--- src/rtl/rv_ctrl_pkg.sv ---
// rtl/rv_ctrl_pkg.sv - opcodes, ALU encodings and the decoded control bundle
package rv_ctrl_pkg;

  localparam logic [6:0] OPC_LW  = 7'b0000011;
  localparam logic [6:0] OPC_SW  = 7'b0100011;
  localparam logic [6:0] OPC_R   = 7'b0110011;
  localparam logic [6:0] OPC_I   = 7'b0010011;
  localparam logic [6:0] OPC_BEQ = 7'b1100011;
  localparam logic [6:0] OPC_JAL = 7'b1101111;

  localparam logic [2:0] ALU_AND = 3'b000;
  localparam logic [2:0] ALU_OR  = 3'b001;
  localparam logic [2:0] ALU_ADD = 3'b010;
  localparam logic [2:0] ALU_SUB = 3'b110;
  localparam logic [2:0] ALU_SLT = 3'b111;

  localparam logic [6:0] F7_BASE = 7'b0000000;
  localparam logic [6:0] F7_ALT  = 7'b0100000;

  typedef enum logic [1:0] {
    RES_ALU = 2'b00,
    RES_MEM = 2'b01,
    RES_PC4 = 2'b10
  } result_e;

  typedef enum logic [1:0] {
    IMM_I = 2'b00,
    IMM_S = 2'b01,
    IMM_B = 2'b10,
    IMM_J = 2'b11
  } imm_src_e;

  typedef struct packed {
    logic       reg_we;
    logic       src_b;
    logic       dmem_we;
    result_e    result;
    imm_src_e   imm_src;
    logic       branch;
    logic       jump;
    logic [2:0] alu_op;
  } ctrl_bundle_t;

  localparam ctrl_bundle_t CTRL_NOP = '{
    reg_we:  1'b0,
    src_b:   1'b0,
    dmem_we: 1'b0,
    result:  RES_ALU,
    imm_src: IMM_I,
    branch:  1'b0,
    jump:    1'b0,
    alu_op:  ALU_AND
  };

  function automatic logic alu_f3_ok(input logic [2:0] f3);
    return (f3 == 3'b000) || (f3 == 3'b010) || (f3 == 3'b110) || (f3 == 3'b111);
  endfunction

  // sub_sel only matters for funct3=000; I-type callers pass 0 so it is always add.
  function automatic logic [2:0] alu_from_f3(input logic [2:0] f3, input logic sub_sel);
    logic [2:0] op;
    case (f3)
      3'b000:  op = sub_sel ? ALU_SUB : ALU_ADD;
      3'b010:  op = ALU_SLT;
      3'b110:  op = ALU_OR;
      default: op = ALU_AND;
    endcase
    return op;
  endfunction

endpackage

--- src/rtl/ctrl_decode_comb.sv ---
// rtl/ctrl_decode_comb.sv - combinational RV32I subset decoder: instr -> control bundle
module ctrl_decode_comb
  import rv_ctrl_pkg::*;
(
  input  logic [31:0]  instr,
  output ctrl_bundle_t ctrl,
  output logic         illegal,
  output logic [4:0]   rd,
  output logic [4:0]   rs1,
  output logic [4:0]   rs2,
  output logic         uses_rs1,
  output logic         uses_rs2
);

  logic [6:0] opcode;
  logic [2:0] funct3;
  logic [6:0] funct7;

  assign opcode = instr[6:0];
  assign funct3 = instr[14:12];
  assign funct7 = instr[31:25];
  assign rs1    = instr[19:15];
  assign rs2    = instr[24:20];

  // Illegal encodings leave ctrl at NOP and rd at 0 so they can never write or cause a hazard.
  always_comb begin
    ctrl     = CTRL_NOP;
    illegal  = 1'b0;
    rd       = 5'd0;
    uses_rs1 = 1'b1;
    uses_rs2 = 1'b0;
    case (opcode)
      OPC_LW: begin
        if (funct3 == 3'b010) begin
          ctrl.reg_we  = 1'b1;
          ctrl.src_b   = 1'b1;
          ctrl.result  = RES_MEM;
          ctrl.imm_src = IMM_I;
          ctrl.alu_op  = ALU_ADD;
          rd           = instr[11:7];
        end else begin
          illegal = 1'b1;
        end
      end
      OPC_SW: begin
        uses_rs2 = 1'b1;
        if (funct3 == 3'b010) begin
          ctrl.dmem_we = 1'b1;
          ctrl.src_b   = 1'b1;
          ctrl.imm_src = IMM_S;
          ctrl.alu_op  = ALU_ADD;
        end else begin
          illegal = 1'b1;
        end
      end
      OPC_R: begin
        uses_rs2 = 1'b1;
        if (((funct7 == F7_BASE) || (funct7 == F7_ALT)) && alu_f3_ok(funct3)) begin
          ctrl.reg_we = 1'b1;
          ctrl.result = RES_ALU;
          ctrl.alu_op = alu_from_f3(funct3, funct7[5]);
          rd          = instr[11:7];
        end else begin
          illegal = 1'b1;
        end
      end
      OPC_I: begin
        if (alu_f3_ok(funct3)) begin
          ctrl.reg_we  = 1'b1;
          ctrl.src_b   = 1'b1;
          ctrl.imm_src = IMM_I;
          ctrl.alu_op  = alu_from_f3(funct3, 1'b0);
          rd           = instr[11:7];
        end else begin
          illegal = 1'b1;
        end
      end
      OPC_BEQ: begin
        uses_rs2 = 1'b1;
        if (funct3 == 3'b000) begin
          ctrl.branch  = 1'b1;
          ctrl.imm_src = IMM_B;
          ctrl.alu_op  = ALU_SUB;
        end else begin
          illegal = 1'b1;
        end
      end
      OPC_JAL: begin
        uses_rs1     = 1'b0;
        ctrl.reg_we  = 1'b1;
        ctrl.jump    = 1'b1;
        ctrl.result  = RES_PC4;
        ctrl.imm_src = IMM_J;
        rd           = instr[11:7];
      end
      default: illegal = 1'b1;
    endcase
  end

endmodule

--- src/rtl/decode_ctrl_pipe.sv ---
// rtl/decode_ctrl_pipe.sv - decode control with D->E register, load-use stall, flush, illegal counter
module decode_ctrl_pipe
  import rv_ctrl_pkg::*;
#(
  parameter int ALU_OP_W = 3,
  parameter int CNT_W    = 8
) (
  input  logic                clk,
  input  logic                rst_n,
  input  logic [31:0]         instr_D,
  input  logic                valid_D,
  output logic                ready_D,
  input  logic                ready_E,
  input  logic                flush_E,
  output logic                valid_E,
  output logic                ctrl_register_file_WE_E,
  output logic                ctrl_srcB_E,
  output logic                ctrl_data_memory_WE_E,
  output logic [1:0]          ctrl_result_E,
  output logic [1:0]          ctrl_imm_src_E,
  output logic                ctrl_branch_E,
  output logic                ctrl_jump_E,
  output logic [ALU_OP_W-1:0] ctrl_ALU_op_E,
  output logic [4:0]          rd_E,
  output logic                illegal_E,
  output logic [CNT_W-1:0]    illegal_cnt
);

  localparam logic [CNT_W-1:0] CNT_MAX = '1;
  localparam logic [CNT_W-1:0] CNT_ONE = {{(CNT_W-1){1'b0}}, 1'b1};

  ctrl_bundle_t dec_ctrl;
  logic         dec_illegal;
  logic [4:0]   dec_rd;
  logic [4:0]   rs1_D;
  logic [4:0]   rs2_D;
  logic         dec_uses_rs1;
  logic         dec_uses_rs2;

  ctrl_decode_comb u_decode (
    .instr    (instr_D),
    .ctrl     (dec_ctrl),
    .illegal  (dec_illegal),
    .rd       (dec_rd),
    .rs1      (rs1_D),
    .rs2      (rs2_D),
    .uses_rs1 (dec_uses_rs1),
    .uses_rs2 (dec_uses_rs2)
  );

  logic             valid_q,   valid_d;
  ctrl_bundle_t     ctrl_q,    ctrl_d;
  logic [4:0]       rd_q,      rd_d;
  logic             illegal_q, illegal_d;
  logic [CNT_W-1:0] cnt_q,     cnt_d;

  logic e_is_load;
  logic load_use;
  logic e_free;
  logic capture;

  // Only lw selects the memory result, so result==MEM identifies a load in E.
  assign e_is_load = valid_q & (ctrl_q.result == RES_MEM);
  assign load_use  = e_is_load & (rd_q != 5'd0) &
                     ((dec_uses_rs1 & (rd_q == rs1_D)) | (dec_uses_rs2 & (rd_q == rs2_D)));
  assign e_free    = ~valid_q | ready_E;
  assign ready_D   = flush_E | (e_free & ~load_use);
  assign capture   = valid_D & ready_D & ~flush_E;

  always_comb begin
    valid_d   = valid_q;
    ctrl_d    = ctrl_q;
    rd_d      = rd_q;
    illegal_d = illegal_q;
    cnt_d     = cnt_q;
    if (flush_E || (e_free && !capture)) begin
      valid_d   = 1'b0;
      ctrl_d    = CTRL_NOP;
      rd_d      = 5'd0;
      illegal_d = 1'b0;
    end else if (capture) begin
      valid_d   = 1'b1;
      ctrl_d    = dec_ctrl;
      rd_d      = dec_rd;
      illegal_d = dec_illegal;
    end
    if (capture && dec_illegal && (cnt_q != CNT_MAX)) begin
      cnt_d = cnt_q + CNT_ONE;
    end
  end

  always_ff @(posedge clk or negedge rst_n) begin
    if (!rst_n) begin
      valid_q   <= 1'b0;
      ctrl_q    <= CTRL_NOP;
      rd_q      <= 5'd0;
      illegal_q <= 1'b0;
      cnt_q     <= '0;
    end else begin
      valid_q   <= valid_d;
      ctrl_q    <= ctrl_d;
      rd_q      <= rd_d;
      illegal_q <= illegal_d;
      cnt_q     <= cnt_d;
    end
  end

  assign valid_E                 = valid_q;
  assign ctrl_register_file_WE_E = ctrl_q.reg_we;
  assign ctrl_srcB_E             = ctrl_q.src_b;
  assign ctrl_data_memory_WE_E   = ctrl_q.dmem_we;
  assign ctrl_result_E           = ctrl_q.result;
  assign ctrl_imm_src_E          = ctrl_q.imm_src;
  assign ctrl_branch_E           = ctrl_q.branch;
  assign ctrl_jump_E             = ctrl_q.jump;
  assign ctrl_ALU_op_E           = ALU_OP_W'(ctrl_q.alu_op);
  assign rd_E                    = rd_q;
  assign illegal_E               = illegal_q;
  assign illegal_cnt             = cnt_q;

endmodule

--- config.mk ---
export PLATFORM = ihp-sg13g2
export DESIGN_NAME = decode_ctrl_pipe
export DESIGN_NICKNAME = d
export VERILOG_FILES = /design/src/rtl/rv_ctrl_pkg.sv /design/src/rtl/ctrl_decode_comb.sv /design/src/rtl/decode_ctrl_pipe.sv
export SDC_FILE = /design/constraint.sdc
export NUM_CORES = 1
export LEC_CHECK = 0
export BUFFER_PORTS_ARGS = -buffer_cell sg13g2_buf_2
export CAP_MARGIN = 10
export CORE_MARGIN = 20
export CORE_UTILIZATION = 50
export DETAILED_ROUTE_END_ITERATION = 8
export GPL_ROUTABILITY_DRIVEN = 0
export PLACE_DENSITY = 0.82
export SETUP_SLACK_MARGIN = 0.1
export SYNTH_ARGS = -nofsm -noshare
export SYNTH_HDL_FRONTEND = slang
export SYNTH_SLANG_ARGS = --single-unit
--- constraint.sdc ---
create_clock -name clk -period 2.2 [get_ports clk]
set_clock_uncertainty 0.2 [all_clocks]
set_input_delay 0.66 -clock clk [delete_from_list [all_inputs] [get_ports clk]]
set_output_delay 0.66 -clock clk [all_outputs]
set_load 0.01 [all_outputs]
==> impl_metrics.env, run 1 <==
export IMPL_core_area_mm2=0.00493
export IMPL_power_density_mw_per_mm2=318
export IMPL_synth_comb_area_leader="simple AND/OR/NAND/NOR gates"
export IMPL_cp_required_ns=1.34
export IMPL_routed_wl_mm=5.79
export IMPL_peakVddDrop_v=0.00397
export IMPL_route_vias_total=1407
export IMPL_slew_violations=0
export IMPL_period_needed_ns=2.26
export IMPL_synth_ff_type="dfrbpq_1"
export IMPL_hold_viol=0
export IMPL_initial_utilization_pct=54.1
export IMPL_hold_path_depth=2
export IMPL_crit_path_max_fanout=2
export IMPL_rsz0062_at_grt="yes"
export IMPL_synthMuxAreaShare_pct=0
export IMPL_io_pins=65
export IMPL_clk_latency_ns=0.20
export IMPL_drc=0
export IMPL_nWellTaps=0
export IMPL_antennaDiodeCount=0
export IMPL_synthDistinctLibCells=29
export IMPL_dp_slack_ns=-0.0884
export IMPL_final_antenna_net_count=0
export IMPL_fmax_mhz=443
export IMPL_yosysWarnings=1
export IMPL_antenna_found_initial=0
export IMPL_hold_path_class="flip-flop to flip-flop"
export IMPL_io_buffer_count=64
export IMPL_ff2ff_path_depth=10
export IMPL_synth_xor_area_share_pct=8.16
export IMPL_fin_hold_ws_ns=0.0869
export IMPL_slowest_stage="and4_1"
export IMPL_grt_pass1_wl_mm=9.24
export IMPL_first_pass_iters=4
export IMPL_drv_cap=0
export IMPL_synth_top_area_share_pct=47.8
export IMPL_period_share_pct=103
export IMPL_cp_cell_sequence="buf_16 > or2_1 > a221oi_1 > and4_1 > o21ai_1 > a21o_1 > buf_2"
export IMPL_nNetsFinal=291
export IMPL_path_buf_inv=2
export IMPL_overflow=0
export IMPL_seq_area_mm2=0.00127
export IMPL_vias_per_cell=5.54
export IMPL_rows=18
export IMPL_setup_ws_ns=-0.0598
export IMPL_clkSinkCount=26
export IMPL_max_slew_margin_pct=90.2
export IMPL_crit_path_end_kind="primary output"
export IMPL_cp_slowest_stage_delay_ns=0.16
export IMPL_fin_util_pct=69.6
export IMPL_critPathLaunchType="input port"
export IMPL_path_depth=7
export IMPL_drv_fanout=0
export IMPL_cts_root_buf="buf_4"
export IMPL_worst_pin_slew_ns=0.247
export IMPL_synth_seq_area_share_pct=47.8
export IMPL_critPathKind="input port to primary output"
export IMPL_wire_per_inst_um=22.8
export IMPL_hpwl_mm=4.87
export IMPL_drt_iter0_markers=74
export IMPL_grt_usage_pct=6.67
export IMPL_synth_area_leaders="dfrbpq_1, nand2_1, o21ai_1, xor2_1, nor2_1"
export IMPL_htreeDepth=2
export IMPL_dieArea_mm2=0.0128
export IMPL_ys_ff_latch=26
export IMPL_grt_pass1_vias=1447
export IMPL_critPathArrivalTime_ns=1.40
export IMPL_finalSetupViolations=1
export IMPL_path_clk_slew_ns=0.04
export IMPL_cp_top_family="compound AO/OA/AOI/OAI gates"
export IMPL_synth_net_count=209
export IMPL_total_power_w=0.00109
export IMPL_leakagePower_nw=112
export IMPL_numCtsBuffers=5
export IMPL_grt_max_degree=9
export IMPL_status="complete, but fails checks"
export IMPL_synth_top_area_cell="dfrbpq_1"
export IMPL_drive_gt1_share_pct=29.1
export IMPL_syn_avg_cell_area_um2=15.5
export IMPL_syn_inst=172
export IMPL_netlist_area_mm2=0.00267
export IMPL_violations="negative setup slack"
export IMPL_area_growth_synth_to_final_pct=28.8
export IMPL_cts_buffer_depth=2
export IMPL_cts_tree="built"
export IMPL_multi_input_area_mm2=0.00128
export IMPL_die_x_um=113
export IMPL_synth_simple_area_share_pct=27.3
export IMPL_n_fill_cell=250
export IMPL_die_height_um=113
export IMPL_synth_compound_area_share_pct=12.0
placed cells by master, fill, tap and decap left out:
cell type | synthesis | layout
a21o_1 | 5 | 5
a21oi_1 | 5 | 5
a221oi_1 | 2 | 2
and2_1 | 4 | 4
and4_1 | 2 | 2
buf_1 | 2 | 15
buf_16 | 0 | 1
buf_2 | 1 | 64
buf_4 | 1 | 5
dfrbpq_1 | 26 | 26
inv_1 | 10 | 12
inv_4 | 1 | 1
nand2_1 | 32 | 32
nand2_2 | 1 | 1
nand2b_1 | 4 | 4
nand3_1 | 5 | 5
nand3b_1 | 1 | 1
nand4_1 | 2 | 2
nor2_1 | 11 | 11
nor2b_1 | 4 | 4
nor3_1 | 6 | 6
nor4_1 | 4 | 3
nor4_2 | 1 | 2
o21ai_1 | 20 | 20
or2_1 | 3 | 3
or3_1 | 1 | 1
or4_1 | 2 | 2
xnor2_1 | 4 | 4
xor2_1 | 11 | 11
path summary, 6_finish.rpt:
| path | startpoint | end | slack [ns] |
|---|---|---|---|
| worst max-delay path | instr_D[23] | ready_D | -0.06 |
| worst min-delay path | ctrl_imm_src_E[1] | ctrl_imm_src_E[1] | 0.09 |
| worst max register to register | rd_E[1] | illegal_cnt[0] | 0.57 |
| worst min register to register | ctrl_imm_src_E[1] | ctrl_imm_src_E[1] | 0.09 |
| max in group asynchronous | rst_n | ctrl_result_E[0] | 1.01 |
| min in group asynchronous | rst_n | illegal_cnt[3] | 0.49 |
registers in the layout, indices dropped and copies added, names as in the netlist:
register,flops
ctrl_branch_E,1
ctrl_imm_src_E,2
ctrl_register_file_WE_E,1
rd_E,5
valid_E,1
ctrl_srcB_E,1
ctrl_data_memory_WE_E,1
ctrl_result_E,2
illegal_E,1
illegal_cnt,8
ctrl_ALU_op_E,3
synth_stat cells (2+ instances only):
master and instances:
nor4_1 4, a21oi_1 5, a21o_1 5, or2_1 3, xnor2_1 4, buf_1 2
nand2_1 32, nand3_1 5, nand2b_1 4, nor2b_1 4, or4_1 2, nor2_1 11
nor3_1 6, xor2_1 11, nand4_1 2, o21ai_1 20, a221oi_1 2, dfrbpq_1 26
and2_1 4, inv_1 10, and4_1 2
logic make-up after synthesis:
group | after synthesis
DFF | 26
buffers and inverters | 16
xor gates and xnor gates | 15
and+or+nand+nor | 83
AOI/OAI and AO/OA | 32
stage by stage:
stage / std cells / area, µm² / setup TNS [ns]
after floorplan: 172 / 2670 / 0
after global routing: 254 / 3430 / -0.151
after detailed placement: 246 / 3300 / -0.0884
final: 254 / 3430 / -0.0598
after CTS: 254 / 3420 / -0.0713
after global placement: 246 / 3300 / -0.0845
routing by layer:
layer	routed length, µm	track usage (%)
Metal2	3210	17.8
Metal3	2470	9.94
Metal4	100	0
Metal5	12	0
worst min-delay path, cell delays in order, from the launching register on:
cell	delay [ns]
dfrbpq_1	0.18
nand2_1	0.04
o21ai_1	0.04
power by group:
| part | internal, W | switching, W |
|---|---|---|
| clock | 0.0000867 | 0.0000973 |
| sequential | 0.000709 | 0.0000377 |
| combinational | 0.0000877 | 0.0000722 |
| total | 0.000884 | 0.000207 |
timing repair:
| item | in CTS | in global routing |
|---|---|---|
| pin swaps | 4 | 3 |
| setup buffers | 1 | 0 |
| setup endpoints to repair | 1 | 1 |
| resized for setup | 2 | 1 |
| hold buffers | 0 | 0 |
area by class of cell:
cell class	count	share of cell area, %
multi-input combinational	130	37.2
sequential	26	37.1
timing repair buffer	80	21.4
clock buffer	5	2.11
inverter	11	1.90
clock inverter	2	0.317
Note: power is estimated with default switching activity, not from simulation.
==> run 2, diff against run 1 <==
CELL_PAD_IN_SITES_DETAIL_PLACEMENT = 0   (was unset)
CELL_PAD_IN_SITES_GLOBAL_PLACEMENT = 1   (was unset)
CORE_UTILIZATION = 37   (was 50)
PLACE_DENSITY = unset   (was 0.82)
PLACE_DENSITY_LB_ADDON = 0.1   (was unset)
SKIP_CTS_REPAIR_TIMING = 1   (was unset)
==> impl_metrics.env, run 2 (synthesis gave the netlist of run 1 again) <==
export IMPL_status="complete, but fails checks"
export IMPL_violations="negative setup slack"
export IMPL_cts_buffer_depth=2
export IMPL_rsz0062_at_grt="yes"
export IMPL_wl_metal3_mm=2.59
export IMPL_cts_root_buf="buf_4"
export IMPL_highest_layer="Metal4"
export IMPL_finalSetupViolations=1
export IMPL_max_slew_margin_pct=89.6
export IMPL_grt_max_degree=9
export IMPL_slowest_stage="and4_1"
export IMPL_antennaDiodeCount=0
export IMPL_hold_viol=0
export IMPL_critPathLaunchType="input port"
export IMPL_hold_path_depth=2
export IMPL_numCtsBuffers=5
export IMPL_fin_util_pct=51.8
export IMPL_grt_pass1_vias=1513
export IMPL_largest_reg_flops=8
export IMPL_die_x_um=125
export IMPL_nNetsFinal=295
export IMPL_clkSinkCount=26
export IMPL_wire_per_inst_um=23.8
export IMPL_period_needed_ns=2.28
export IMPL_cts_tree="built"
export IMPL_setup_ws_ns=-0.0763
export IMPL_fmax_mhz=439
export IMPL_crit_path_end_kind="primary output"
export IMPL_final_antenna_net_count=0
export IMPL_layout_common_cells="buf_2, nand2_1, dfrbpq_1"
export IMPL_io_buffer_count=64
export IMPL_die_height_um=125
export IMPL_crit_path_max_fanout=2
export IMPL_wl_metal4_um=65
export IMPL_critPathKind="input port to primary output"
export IMPL_final_common_cell="buf_2"
export IMPL_overflow=0
export IMPL_route_vias_total=1413
export IMPL_p_sw_w=0.000211
export IMPL_power_density_mw_per_mm2=316
export IMPL_cp_required_ns=1.34
export IMPL_path_clk_slew_ns=0.05
export IMPL_hold_path_class="flip-flop to flip-flop"
export IMPL_antenna_found_initial=0
export IMPL_comb_power_share_pct=14.8
export IMPL_drv_cap=0
export IMPL_ff2ff_setup_slack_ns=0.55
export IMPL_ff2ff_path_depth=10
export IMPL_slew_violations=0
export IMPL_dieArea_mm2=0.0156
export IMPL_grt_usage_pct=5.62
export IMPL_cp_cell_sequence="buf_16 > or2_1 > a221oi_1 > and4_1 > o21ai_1 > a21o_1 > buf_2"
export IMPL_placed_cell_area_mm2=0.00333
export IMPL_total_power_w=0.00110
export IMPL_routed_wl_mm=6.14
export IMPL_core_area_mm2=0.00671
export IMPL_first_pass_iters=4
export IMPL_stdcell_area_mm2=0.00347
export IMPL_htreeDepth=2
export IMPL_critPathArrivalTime_ns=1.42
export IMPL_vias_per_cell=5.48
export IMPL_period_share_pct=103
export IMPL_worst_pin_slew_ns=0.262
export IMPL_peakVddDrop_v=0.00348
export IMPL_drc=0
export IMPL_nWellTaps=0
export IMPL_initial_utilization_pct=39.8
export IMPL_drive_gt1_share_pct=29.5
export IMPL_swShare_pct=19.2
export IMPL_clk_latency_ns=0.19
export IMPL_grt_pass1_wl_mm=9.93
export IMPL_rows=21
export IMPL_seqPwrFrac_pct=68.3
export IMPL_leakagePower_nw=217
export IMPL_area_growth_synth_to_final_pct=30.2
export IMPL_drv_fanout=0
export IMPL_drt_iter0_markers=60
export IMPL_internal_power_w=0.000885
export IMPL_n_fill_cell=409
export IMPL_hpwl_mm=5.28
export IMPL_cp_slowest_stage_delay_ns=0.16
export IMPL_io_pins=65
export IMPL_wl_metal2_mm=3.49
export IMPL_p_clk_share_pct=16.9
[run 2: power groups by stage]
stage,sequential (W),combinational (W),clock [W]
CTS,0.000748,0.000164,0.000191
floorplan,0.000761,0.0000635,0
global route,0.000753,0.000181,0.000205
global placement,0.000753,0.000161,0
detailed placement,0.000756,0.000163,0
finish,0.000748,0.000162,0.000185
[run 2: layer usage]
metal	vias to the layer above	global-route usage, %
Metal5	-	0
Metal4	0	0
Metal3	23	8.51
Metal2	616	14.8
Metal1	774	-
[run 2: critical path, delay by kind of cell]
kind	cells	cell delay [ns]
buffers and inverters	2	0.15
and+or+nand+nor	2	0.25
AOI/OAI and AO/OA	3	0.36
[run 2: cell type report]
cell class | count | area, µm² | share of cell area [%]
sequential | 26 | 1270 | 36.7
clock inverter | 2 | 10.9 | 0.313
timing repair buffer | 84 | 766 | 22.0
clock buffer | 5 | 72.6 | 2.09
multi-input combinational | 130 | 1280 | 37.0
inverter | 11 | 65.3 | 1.88
[run 2: final timing paths]
path | from | end
min reg2reg | ctrl_ALU_op_E[2] | ctrl_ALU_op_E[2]
max reg2reg | rd_E[3] | illegal_cnt[0]
min in group asynchronous | rst_n | ctrl_register_file_WE_E
min | ctrl_ALU_op_E[2] | ctrl_ALU_op_E[2]
max | instr_D[23] | ready_D
max in group asynchronous | rst_n | ctrl_imm_src_E[0]
[run 2: per-stage QoR]
stage	TNS, ns	setup WS (ns)	hold slack (ns)	cells
2_1_floorplan	0	0.0174	0.0871	172
3_3_place_gp	-0.105	-0.105	0.0705	250
3_5_place_dp	-0.104	-0.104	0.0749	250
4_1_cts	-0.107	-0.107	0.0896	257
5_1_grt	-0.133	-0.133	0.109	258
6_report	-0.0763	-0.0763	0.0845	258
==> run 3, diff against run 2 <==
CORE_UTILIZATION = 40   (was 37)
clock period = 2.65 ns   (was 2.2 ns; I/O delays follow)
==> impl_metrics.env, run 3 (synthesis gave the netlist of run 1 again) <==
export IMPL_drt_iter0_markers=66
export IMPL_finalSetupViolations=0
export IMPL_cts_tree="built"
export IMPL_antennaDiodeCount=0
export IMPL_final_antenna_net_count=0
export IMPL_largest_reg_flops=8
export IMPL_slowest_stage="o21ai_1"
export IMPL_dp_slack_ns=0.0782
export IMPL_overflow=0
export IMPL_worst_pin_slew_ns=0.304
export IMPL_hold_path_end="ctrl_data_memory_WE_E"
export IMPL_leakagePower_nw=186
export IMPL_status="finished, final reports clean"
export IMPL_clkSinkCount=26
export IMPL_routed_wl_mm=6.11
export IMPL_drive_gt1_share_pct=29.2
export IMPL_htreeDepth=2
export IMPL_power_density_mw_per_mm2=267
export IMPL_grt_usage_pct=5.83
export IMPL_setup_ws_ns=0.102
export IMPL_hold_path_class="flip-flop to flip-flop"
export IMPL_cp_required_ns=1.66
export IMPL_grt_max_degree=9
export IMPL_vias_per_cell=5.62
export IMPL_peakVddDrop_v=0.00267
export IMPL_drc=0
export IMPL_n_fill_cell=361
export IMPL_layout_common_cells="buf_2, nand2_1, dfrbpq_1"
export IMPL_critPathLaunchType="input port"
export IMPL_nWellTaps=0
export IMPL_cts_root_buf="buf_4"
export IMPL_antenna_found_initial=0
export IMPL_drv_cap=0
export IMPL_path_clk_slew_ns=0.05
export IMPL_core_area_mm2=0.00613
export IMPL_r2r_end="illegal_cnt[1]"
export IMPL_area_growth_synth_to_final_pct=27.6
export IMPL_period_needed_ns=2.55
export IMPL_critPathKind="input port to primary output"
export IMPL_rows=20
export IMPL_cp_cell_sequence="buf_2 > nand3_1 > nor4_2 > nor4_2 > o21ai_1 > a21o_1 > buf_2"
export IMPL_wire_per_inst_um=24.4
export IMPL_fin_util_pct=55.5
export IMPL_ff2ff_path_depth=9
export IMPL_drv_fanout=0
export IMPL_hold_viol=0
export IMPL_cts_buffer_depth=2
export IMPL_io_buffer_count=64
export IMPL_io_pins=65
export IMPL_grt_pass1_vias=1455
export IMPL_hold_path_depth=2
export IMPL_ff2ff_setup_slack_ns=0.93
export IMPL_rsz0062_at_grt="yes"
export IMPL_crit_path_end_kind="primary output"
export IMPL_nNetsFinal=287
export IMPL_fmax_mhz=392
export IMPL_clk_latency_ns=0.19
export IMPL_crit_path_max_fanout=5
export IMPL_dieArea_mm2=0.0148
export IMPL_hpwl_mm=5.15
export IMPL_die_x_um=122
export IMPL_period_share_pct=96.2
export IMPL_route_vias_total=1405
export IMPL_cp_slowest_stage_delay_ns=0.15
export IMPL_total_power_w=0.000908
export IMPL_numCtsBuffers=5
export IMPL_die_height_um=122
export IMPL_final_common_cell="buf_2"
export IMPL_first_pass_iters=4
export IMPL_grt_pass1_wl_mm=9.33
export IMPL_fin_tns_setup_ns=0
export IMPL_max_slew_margin_pct=87.9
export IMPL_initial_utilization_pct=43.5
export IMPL_min_from="ctrl_data_memory_WE_E"
export IMPL_critPathArrivalTime_ns=1.55
export IMPL_slew_violations=0
export IMPL_fin_hold_ws_ns=0.0864
export IMPL_r2r_start="rd_E[1]"
## run 3: stage by stage
stage	cell area, µm²	cells
floorplan	2670	172
global placement	3270	242
detailed placement	3270	242
CTS	3350	249
global route	3400	250
finish	3400	250
## run 3: worst max-delay path by stage
stage	from	endpoint	depth (start not counted)
4_1_cts	instr_D[23]	ready_D	7
3_5_place_dp	instr_D[23]	ready_D	7
6_report	instr_D[6]	ready_D	7
2_1_floorplan	instr_D[5]	ready_D	6
5_1_grt	instr_D[6]	ready_D	7
3_3_place_gp	instr_D[23]	ready_D	7
## run 3: final cells by class
class / count / area [µm²] / share of cell area, %
sequential: 26 / 1270 / 37.4
clock inverter: 2 / 10.9 / 0.320
multi-input combinational: 130 / 1280 / 37.5
clock buffer: 5 / 72.6 / 2.13
inverter: 11 / 65.3 / 1.92
timing repair buffer: 76 / 704 / 20.7
## run 3: per-layer routing
layer / vias to the layer above / routed length, µm / part of all wire [%] / GRT usage, %
Metal1: 753 / - / - / -
Metal2: 616 / 3350 / 55 / 14.9
Metal3: 34 / 2600 / 42 / 9.09
Metal4: 2 / 140 / 2.3 / 0
Metal5: - / 21 / 0.34 / 0
## run 3: power breakdown
group | internal (W) | switching (W)
sequential | 0.000589 | 0.0000308
clock | 0.0000720 | 0.0000811
combinational | 0.0000718 | 0.0000630
## run 3: critical path, delay by kind of cell
family / cells / cell delay, ns
buffers and inverters: 2 / 0.17
AND/OR/NAND/NOR: 3 / 0.31
AO/OA/AOI/OAI: 2 / 0.29
